[src/rtl/cpu_types_pkg.sv]
// Shared CPU types: opcodes, ALU ops, register widths and the ID/EX bundle.
package cpu_types_pkg;

    typedef logic [4:0]  regbits_t;
    typedef logic [31:0] word_t;

    typedef enum logic [5:0] {
        RTYPE = 6'h00,
        J     = 6'h02,
        JAL   = 6'h03,
        BEQ   = 6'h04,
        BNE   = 6'h05,
        ADDI  = 6'h08,
        ADDIU = 6'h09,
        SLTI  = 6'h0a,
        SLTIU = 6'h0b,
        ANDI  = 6'h0c,
        ORI   = 6'h0d,
        XORI  = 6'h0e,
        LUI   = 6'h0f,
        LW    = 6'h23,
        LBU   = 6'h24,
        LHU   = 6'h25,
        SB    = 6'h28,
        SH    = 6'h29,
        SW    = 6'h2b,
        LL    = 6'h30,
        SC    = 6'h38,
        HALT  = 6'h3f
    } opcode_t;

    typedef enum logic [3:0] {
        ALU_SLL  = 4'd0,
        ALU_SRL  = 4'd1,
        ALU_ADD  = 4'd2,
        ALU_SUB  = 4'd3,
        ALU_AND  = 4'd4,
        ALU_OR   = 4'd5,
        ALU_XOR  = 4'd6,
        ALU_NOR  = 4'd7,
        ALU_SLT  = 4'd8,
        ALU_SLTU = 4'd9
    } aluop_t;

    typedef struct packed {
        opcode_t    opcode;
        regbits_t   rs;
        regbits_t   rt;
        regbits_t   rd;
        logic [1:0] reg_dest;
        aluop_t     aluop;
        logic       wen;
        logic       memren;
        logic       memwen;
        logic [15:0] imm;
        word_t      rdat1;
        word_t      rdat2;
        word_t      pc4;
    } id_ex_t;

    // Opcode 0 with every field zero is a harmless sll $0,$0,0.
    localparam id_ex_t ID_EX_NOP = '0;

endpackage

[src/rtl/id_ex_stage_hazard_detect.sv]
// Load-use hazard detector between the load in EX and the instruction in ID.
module hazard_detect
    import cpu_types_pkg::*;
(
    input  opcode_t  opcode_ID,
    input  regbits_t rs_ID,
    input  regbits_t rt_ID,
    input  logic     memren_EX,
    input  logic     WEN_EX,
    input  regbits_t rt_EX,
    output logic     lu_haz
);

    logic reads_rt;

    always_comb begin
        reads_rt = 1'b0;
        unique case (opcode_ID)
            RTYPE, BEQ, BNE, SW, SC: reads_rt = 1'b1;
            default:                 reads_rt = 1'b0;
        endcase
    end

    assign lu_haz = memren_EX & WEN_EX & (rt_EX != '0)
                  & ((rt_EX == rs_ID) | (reads_rt & (rt_EX == rt_ID)));

endmodule

[src/rtl/id_ex_stage.sv]
// ID/EX pipeline register with load-use bubble, MEM freeze and flush.
module id_ex_stage
    import cpu_types_pkg::*;
#(
    parameter int CNT_W = 16
) (
    input  logic             CLK,
    input  logic             RST,
    input  logic             mem_wait,
    input  logic             flush,
    input  opcode_t          opcode_ID,
    input  regbits_t         rs_ID,
    input  regbits_t         rt_ID,
    input  regbits_t         rd_ID,
    input  logic [1:0]       reg_dest_ID,
    input  aluop_t           aluop_ID,
    input  logic             WEN_ID,
    input  logic             memren_ID,
    input  logic             memwen_ID,
    input  logic [15:0]      imm_ID,
    input  logic [31:0]      rdat1_ID,
    input  logic [31:0]      rdat2_ID,
    input  logic [31:0]      pc4_ID,
    output opcode_t          opcode_EX,
    output regbits_t         rs_EX,
    output regbits_t         rt_EX,
    output regbits_t         rd_EX,
    output logic [1:0]       reg_dest_EX,
    output aluop_t           aluop_EX,
    output logic             WEN_EX,
    output logic             memren_EX,
    output logic             memwen_EX,
    output logic [15:0]      imm_EX,
    output logic [31:0]      rdat1_EX,
    output logic [31:0]      rdat2_EX,
    output logic [31:0]      pc4_EX,
    output logic             stall_ID,
    output logic [CNT_W-1:0] bubble_cnt,
    output logic [CNT_W-1:0] freeze_cnt
);

    typedef enum logic {RUN, BUBBLE} state_t;

    state_t state, state_n;
    logic   flush_pend, flush_pend_n;
    logic   lu_haz;
    logic   bump_bubble;
    id_ex_t ex_q, ex_n, id_bus;

    assign id_bus = '{
        opcode:   opcode_ID,
        rs:       rs_ID,
        rt:       rt_ID,
        rd:       rd_ID,
        reg_dest: reg_dest_ID,
        aluop:    aluop_ID,
        wen:      WEN_ID,
        memren:   memren_ID,
        memwen:   memwen_ID,
        imm:      imm_ID,
        rdat1:    rdat1_ID,
        rdat2:    rdat2_ID,
        pc4:      pc4_ID
    };

    hazard_detect u_haz (
        .opcode_ID (opcode_ID),
        .rs_ID     (rs_ID),
        .rt_ID     (rt_ID),
        .memren_EX (ex_q.memren),
        .WEN_EX    (ex_q.wen),
        .rt_EX     (ex_q.rt),
        .lu_haz    (lu_haz)
    );

    always_comb begin
        state_n      = state;
        flush_pend_n = flush_pend;
        ex_n         = ex_q;
        bump_bubble  = 1'b0;
        if (mem_wait) begin
            if (flush) flush_pend_n = 1'b1;
        end else if (flush | flush_pend) begin
            ex_n         = ID_EX_NOP;
            flush_pend_n = 1'b0;
            state_n      = RUN;
        end else if (state == RUN && lu_haz) begin
            ex_n        = ID_EX_NOP;
            state_n     = BUBBLE;
            bump_bubble = 1'b1;
        end else begin
            ex_n    = id_bus;
            state_n = RUN;
        end
    end

    always_ff @(posedge CLK or posedge RST) begin
        if (RST) begin
            state      <= RUN;
            flush_pend <= 1'b0;
            ex_q       <= ID_EX_NOP;
            bubble_cnt <= '0;
            freeze_cnt <= '0;
        end else begin
            state      <= state_n;
            flush_pend <= flush_pend_n;
            ex_q       <= ex_n;
            if (bump_bubble && bubble_cnt != '1)
                bubble_cnt <= bubble_cnt + CNT_W'(1);
            if (mem_wait && freeze_cnt != '1)
                freeze_cnt <= freeze_cnt + CNT_W'(1);
        end
    end

    // A flush squashes the ID instruction, so it must not also stall it.
    assign stall_ID = ~RST & (mem_wait
                    | (state == RUN & lu_haz & ~flush & ~flush_pend));

    assign opcode_EX   = ex_q.opcode;
    assign rs_EX       = ex_q.rs;
    assign rt_EX       = ex_q.rt;
    assign rd_EX       = ex_q.rd;
    assign reg_dest_EX = ex_q.reg_dest;
    assign aluop_EX    = ex_q.aluop;
    assign WEN_EX      = ex_q.wen;
    assign memren_EX   = ex_q.memren;
    assign memwen_EX   = ex_q.memwen;
    assign imm_EX      = ex_q.imm;
    assign rdat1_EX    = ex_q.rdat1;
    assign rdat2_EX    = ex_q.rdat2;
    assign pc4_EX      = ex_q.pc4;

endmodule

[config.mk]
export PLATFORM = ihp-sg13g2
export DESIGN_NAME = id_ex_stage
export DESIGN_NICKNAME = d
export VERILOG_FILES = /design/src/rtl/cpu_types_pkg.sv /design/src/rtl/id_ex_stage_hazard_detect.sv /design/src/rtl/id_ex_stage.sv
export SDC_FILE = /design/constraint.sdc
export NUM_CORES = 1
export LEC_CHECK = 0
export ABC_AREA = 1
export BUFFER_PORTS_ARGS = -buffer_cell sg13g2_buf_4
export CORE_UTILIZATION = 45
export DETAILED_ROUTE_END_ITERATION = 10
export GPL_ROUTABILITY_DRIVEN = 0
export PLACE_DENSITY = 0.74
export SLEW_MARGIN = 30
export SYNTH_ARGS = -nofsm -noshare
export SYNTH_HDL_FRONTEND = slang
export SYNTH_SLANG_ARGS = --single-unit
[constraint.sdc]
create_clock -name CLK -period 9.8 [get_ports CLK]
set_input_delay 1.96 -clock CLK [delete_from_list [all_inputs] [get_ports CLK]]
set_output_delay 1.96 -clock CLK [all_outputs]
set_load 0.02 [all_outputs]
# [Word level (Yosys, flattened, before mapping)]
# Cells that the tools add are included.
[word_totals] regBits=176 input_bits=146 output_inout_bits=175 wordCells=60
[op_classes] add_sub_neg=2 eq_ne=9 n_mux=9 n_bitwise=15 n_reduce_logical=8
[ops] operator="2-to-1 mux 142 bit" count=2
[ops] operator="adder 16 x 1 -> 16 bit, second input constant" count=2
[ops] operator="!= test 16 bit, second input constant" count=2
[ops] operator="equality test 6 x 3 -> 1 bit, second input constant" count=2
[ops] operator="equality test 6 bit, second input constant" count=2
[ops] operator="equality test 5 bit" count=2
[ops] operator="bitwise AND 1 bit" count=8
[ops] operator="2-to-1 mux 1 bit" count=7
[ops] operator="logical NOT 6 bit" count=1
[ops] operator="nonzero test 5 bit" count=1
[ops] operator="OR reduction 5 bit" count=1
[ops] operator="NOT 1 bit" count=4
[ops] operator="logical AND 1 bit" count=3
[ops] operator="OR 1 bit" count=3
[ops] operator="!= test 2 x 1 -> 1 bit, second input constant" count=1
[ops] operator="AND reduction 2 bit" count=1
[ops] operator="nonzero test 2 bit" count=1

# [Logic depth before layout (Yosys ltp)]
[depth] depth_word=11 depth_mapped=13

# [By module]
# Synthesis repeated with hierarchy kept, for this count alone.
[hier_totals] hier_cells=884 area_unflattened_um2=14480.6
[by_module_without_submodules] module="id_ex_stage" n_inst=1 cells_per_inst=842 area_per_inst_um2=14096.0 seq_area_each_um2=8622.0
[by_module_without_submodules] module="hazard_detect" n_inst=1 cells_per_inst=42 area_per_inst_um2=384.6 seq_area_each_um2=0.0

# [Worst setup path after synthesis]
# OpenSTA, ideal clock, no wires.
[synth_timing] kind="input to output" from="input port mem_wait" to="output port stall_ID" t_arrival_ns=2.695 t_required_ns=7.840 slack_ns=5.145 cell_stages=6 path_cell_list="buf_4 > inv_1 > buf_1 > buf_1 > buf_1 > a21oi_1"
[synth_between] elab_chain_len=2
[synth_lines] item="start, declared" line="id_ex_stage.sv:9" source="input logic mem_wait,"
[synth_lines] item="OR 1 bit" line="id_ex_stage.sv:117" source="| (state == RUN & lu_haz & ~flush & ~flush_pend));"
[synth_lines] item="bitwise AND 1 bit" line="id_ex_stage.sv:116" source="assign stall_ID = ~RST & (mem_wait"
[synth_lines] item="end, declared" line="id_ex_stage.sv:37" source="output logic stall_ID,"
# Every way passes these cells.

# [Final worst setup path]
[layout_timing] from="input port rt_ID[4]" to="output port stall_ID"
[layout_between] elab_chain_len=9
[layout_lines] item="start, declared" line="id_ex_stage.sv:13" source="input regbits_t rt_ID,"
[layout_lines] item="equality test 5 bit" line="id_ex_stage_hazard_detect.sv:25" source="& ((rt_EX == rs_ID) | (reads_rt & (rt_EX == rt_ID)));"
[layout_lines] item="bitwise AND 1 bit" line="id_ex_stage_hazard_detect.sv:25"
[layout_lines] item="OR 1 bit" line="id_ex_stage_hazard_detect.sv:25"
[layout_lines] item="bitwise AND 1 bit" line="id_ex_stage_hazard_detect.sv:25"
[layout_lines] item="bitwise AND 1 bit (3 in series)" line="id_ex_stage.sv:117"
[layout_lines] item="OR 1 bit" line="id_ex_stage.sv:117"
[layout_lines] item="bitwise AND 1 bit" line="id_ex_stage.sv:116"
# Every way passes these cells.

==> qor.csv <==
stage;metric;value;unit
clock_network;cts-buffers-inserted;49;
drt;wl_metal3;17.13;mm
clock_network;cts_buffer_depth;3;
yosys;syn-num-nets;1009;
timing;max_clock_freq;203.3;MHz
timing;finalCritPeriodShare;50.19;%
yosys;ys_ff_latch;176;
yosys;ys_warn_count;1;
run_status;status;complete, but fails checks;
clock_network;clkLatencyLatePin;370;ps
run_status;violations;fanout limit;
global_route;grt_usage;10.40;%
floorplanning;initial_utilization;46.20;%
pwr;p_int;1631;uW
placed_design;dpl_cell_area;19170;sq um
drt;antenna_left;0;
setup_path;arrival;2960;ps
timing;worst_pin_slew;383.3;ps
timing;finClkSkew;15.13;ps
job;drv_cap;0;
drt;firstDrtPassIters;4;
timing;hold_viol_final;0;
hold_path;hold_start;pc4_EX[5];
floorplanning;ioPinCount;321;
setup_path;setup.worst_path.start_class;primary input;
clock_network;cts_tree;done;
setup_path;cp-startpoint;rt_ID[4];
timing;maxSlewViolCount;0;
global_route;grt_overflow;0;
timing;setup_viol;0;
yosys;ys_types;23;
pwr;power_switching;370.9;uW
pwr;swShare;18.52;%
setup_path;reg2reg_from;rt_EX[2];
floorplanning;rows;46;
pwr;seqPwrFrac;53.0;%
placed_design;io_buffers;320;
drt;dr_wl_metal4;845;um
floorplanning;fp.dieW;213.1;um
clock_network;post_cts_resized;0;
pwr;p_comb_share;10.9;%
drt;vias_per_cell;5.529;
final_layout;stdcell_area;20760;sq um
clock_network;hold_buffers;0;
setup_path;crit_path_end_kind;primary output;
timing;drv_fanout;1;
global_route;antenna_found_initial;0;
setup_path;critPathKind;primary input to primary output;
clock_network;clock-sinks;176;
timing;rsz0062_at_grt;false;
global_route;grt_pass1_wl;53.65;mm
floorplanning;die_h;213.1;um
pwr;cellLeakagePower;0.8133;uW
hold_path;hold_path_class;flip-flop to flip-flop;
clock_network;cts_setup_buffers;0;
drt;post_drt_wl_per_cell;27.84;um
pwr;clockPowerShare;36.2;%
setup_path;critPathSlowestCell;a21oi_1;
drt;vias;7138;
setup_path;crit_path_cell_trace;buf_4 -> nand2b_1 -> o21ai_1 -> nand2b_1 -> nor2_1 -> nand2_1 -> a21oi_1 -> nand2_1 -> a21oi_1 -> buf_4;
floorplanning;dieArea;45390;sq um
final_layout;syn_to_final_growth;45.52;%
clock_network;clkTransAtPathRegs;30;ps
final_layout;fin_nets;1423;
final_layout;drive_gt1_share;29.12;%
placed_design;dp_hpwl;29.24;mm
global_route;grt_pass1_vias;7387;
floorplanning;coreArea;30880;sq um
drt;drt-total-wl;35.95;mm
timing;max_slew_margin;84.71;%
timing;final.min_clock_period;4918;ps
final_layout;fillers;1476;
placed_design;place_ws;4891;ps
floorplanning;tap_cells;0;
clock_network;cts_root_buffer;buf_8;
pwr;irDropWorstVdd;1.534;mV
setup_path;cp.required;7840;ps
drt;wl_metal2;17.97;mm
yosys;netlist_area;14270;sq um
setup_path;cp_slowest_stage_delay;210;ps
drt;drc;0;
global_route;grt_max_degree;17;
setup_path;path_max_fanout;3;
yosys;ys_seq_area_share;60.44;%
pwr;powerDensity;96.45;nW/um^2
yosys;postSynthCellCount;863;
yosys;syn_area_per_cell;16.53;sq um
pwr;total_power;2002;uW
drt;drt-initial-drc-count;260;
timing;worst_slack;4882;ps
timing;finalSetupTns;0;ps
clock_network;htreeDepth;5;
final_layout;antennaDiodeCount;0;
-- routing by layer --
layer / vias up / GRT usage (%) / share of wire (%)
Metal5: - / 0 / 0
Metal3: 110 / 17.59 / 48
Metal1: 3778 / - / -
Metal4: 0 / 0 / 2.4
Metal2: 3250 / 24.66 / 50
-- path summary, 6_finish.rpt --
path                                end  slack, ps  depth (start not counted)
setup / recovery               stall_ID       4880                         10
hold / removal                pc4_EX[5]        290                          2
setup reg to reg           rdat2_EX[22]       7540                         13
hold reg to reg               pc4_EX[5]        290                          2
max in group asynchronous  opcode_EX[3]       6920                          6
min in group asynchronous        WEN_EX       1910                          2
-- critical path, delay by kind of cell --
kind | cells | cell delay (ps)
simple gates | 5 | 430
compound gates | 3 | 370
buf+inv | 2 | 200
-- placed cells by master (no fill, tap or decap) --
| cell type | synthesis | layout |
|---|---|---|
| a21o_1 | 1 | 1 |
| buf_4 | 5 | 320 |
| nor3_1 | 9 | 9 |
| buf_16 | 0 | 16 |
| nand2_2 | 4 | 4 |
| nand2_1 | 44 | 44 |
| nor2_1 | 20 | 20 |
| nand3b_1 | 1 | 1 |
| inv_1 | 168 | 184 |
| dfrbpq_1 | 176 | 176 |
| buf_8 | 1 | 33 |
| nor4_1 | 1 | 1 |
| nor2b_1 | 11 | 11 |
| nand3_1 | 164 | 164 |
| xor2_1 | 4 | 4 |
| nor3_2 | 3 | 3 |
| nand2b_1 | 5 | 5 |
| o21ai_1 | 149 | 149 |
| a22oi_1 | 5 | 5 |
| a21oi_1 | 14 | 14 |
| xnor2_1 | 20 | 20 |
| buf_1 | 51 | 101 |
| nand4_1 | 6 | 6 |
-- cells by family (layout without fill, tap and decap cells) --
family / count (synthesis) / after routing / share of synthesized area [%]
flip-flops: 176 / 176 / 60.44
AND/OR/NAND/NOR: 268 / 268 / 16.55
XOR/XNOR: 24 / 24 / 2.442
AO/OA/AOI/OAI: 169 / 169 / 10.83
buffers and inverters: 226 / 654 / 9.742
-- synth_stat cells (all sizes together) --
| library cell | n | area share, % |
|---|---|---|
| nand2b | 5 | 0.32 |
| nor4 | 1 | 0.076 |
| dfrbpq | 176 | 60 |
| nand4 | 6 | 0.46 |
| xor2 | 4 | 0.41 |
| inv | 168 | 6.4 |
| xnor2 | 20 | 2.0 |
| nor3 | 12 | 0.92 |
| nor2b | 11 | 0.70 |
| nand2 | 48 | 2.5 |
| nor2 | 20 | 1.0 |
| a21oi | 14 | 0.89 |
| buf | 58 | 3.3 |
| nand3 | 164 | 10 |
| o21ai | 149 | 9.5 |
| a21o | 1 | 0.089 |
| a22oi | 5 | 0.38 |
| nand3b | 1 | 0.089 |
-- cell type report --
class | instances | area, sq um | share of cell area, %
Clock buffer | 49 | 1504 | 7.245
Sequential cell | 176 | 8622 | 41.53
Timing Repair Buffer | 421 | 5378 | 25.90
Multi-Input combinational cell | 461 | 4255 | 20.49
Inverter | 168 | 914.5 | 4.405
Clock inverter | 16 | 87.09 | 0.4195
-- stage by stage --
stage                     std cells  hold WS (ps)  util [%]
final                          1291         289.4     67.23
after global placement         1226         281.4     62.07
after global routing           1291         304.5     67.23
after floorplan                 863         301.4         -
after detailed placement       1226         283.7     62.07
after CTS                      1291         292.8     67.23
-- registers in the layout (all words and copies together) (netlist names), 6 cells and up --
register    cells
rdat2_EX       32
pc4_EX         32
opcode_EX       6
freeze_cnt     16
imm_EX         16
bubble_cnt     16
rdat1_EX       32
-- power by group through the flow --
| stage | Combinational (uW) | Sequential, uW | Clock [uW] |
|---|---|---|---|
| after floorplan | 64.5 | 1100 | 0 |
| after global placement | 216 | 1070 | 0 |
| after detailed placement | 217 | 1070 | 0 |
| after CTS | 218 | 1060 | 732 |
| after global routing | 233 | 1070 | 766 |
| final | 217 | 1060 | 724 |
Power figures use the tool's default switching activity.
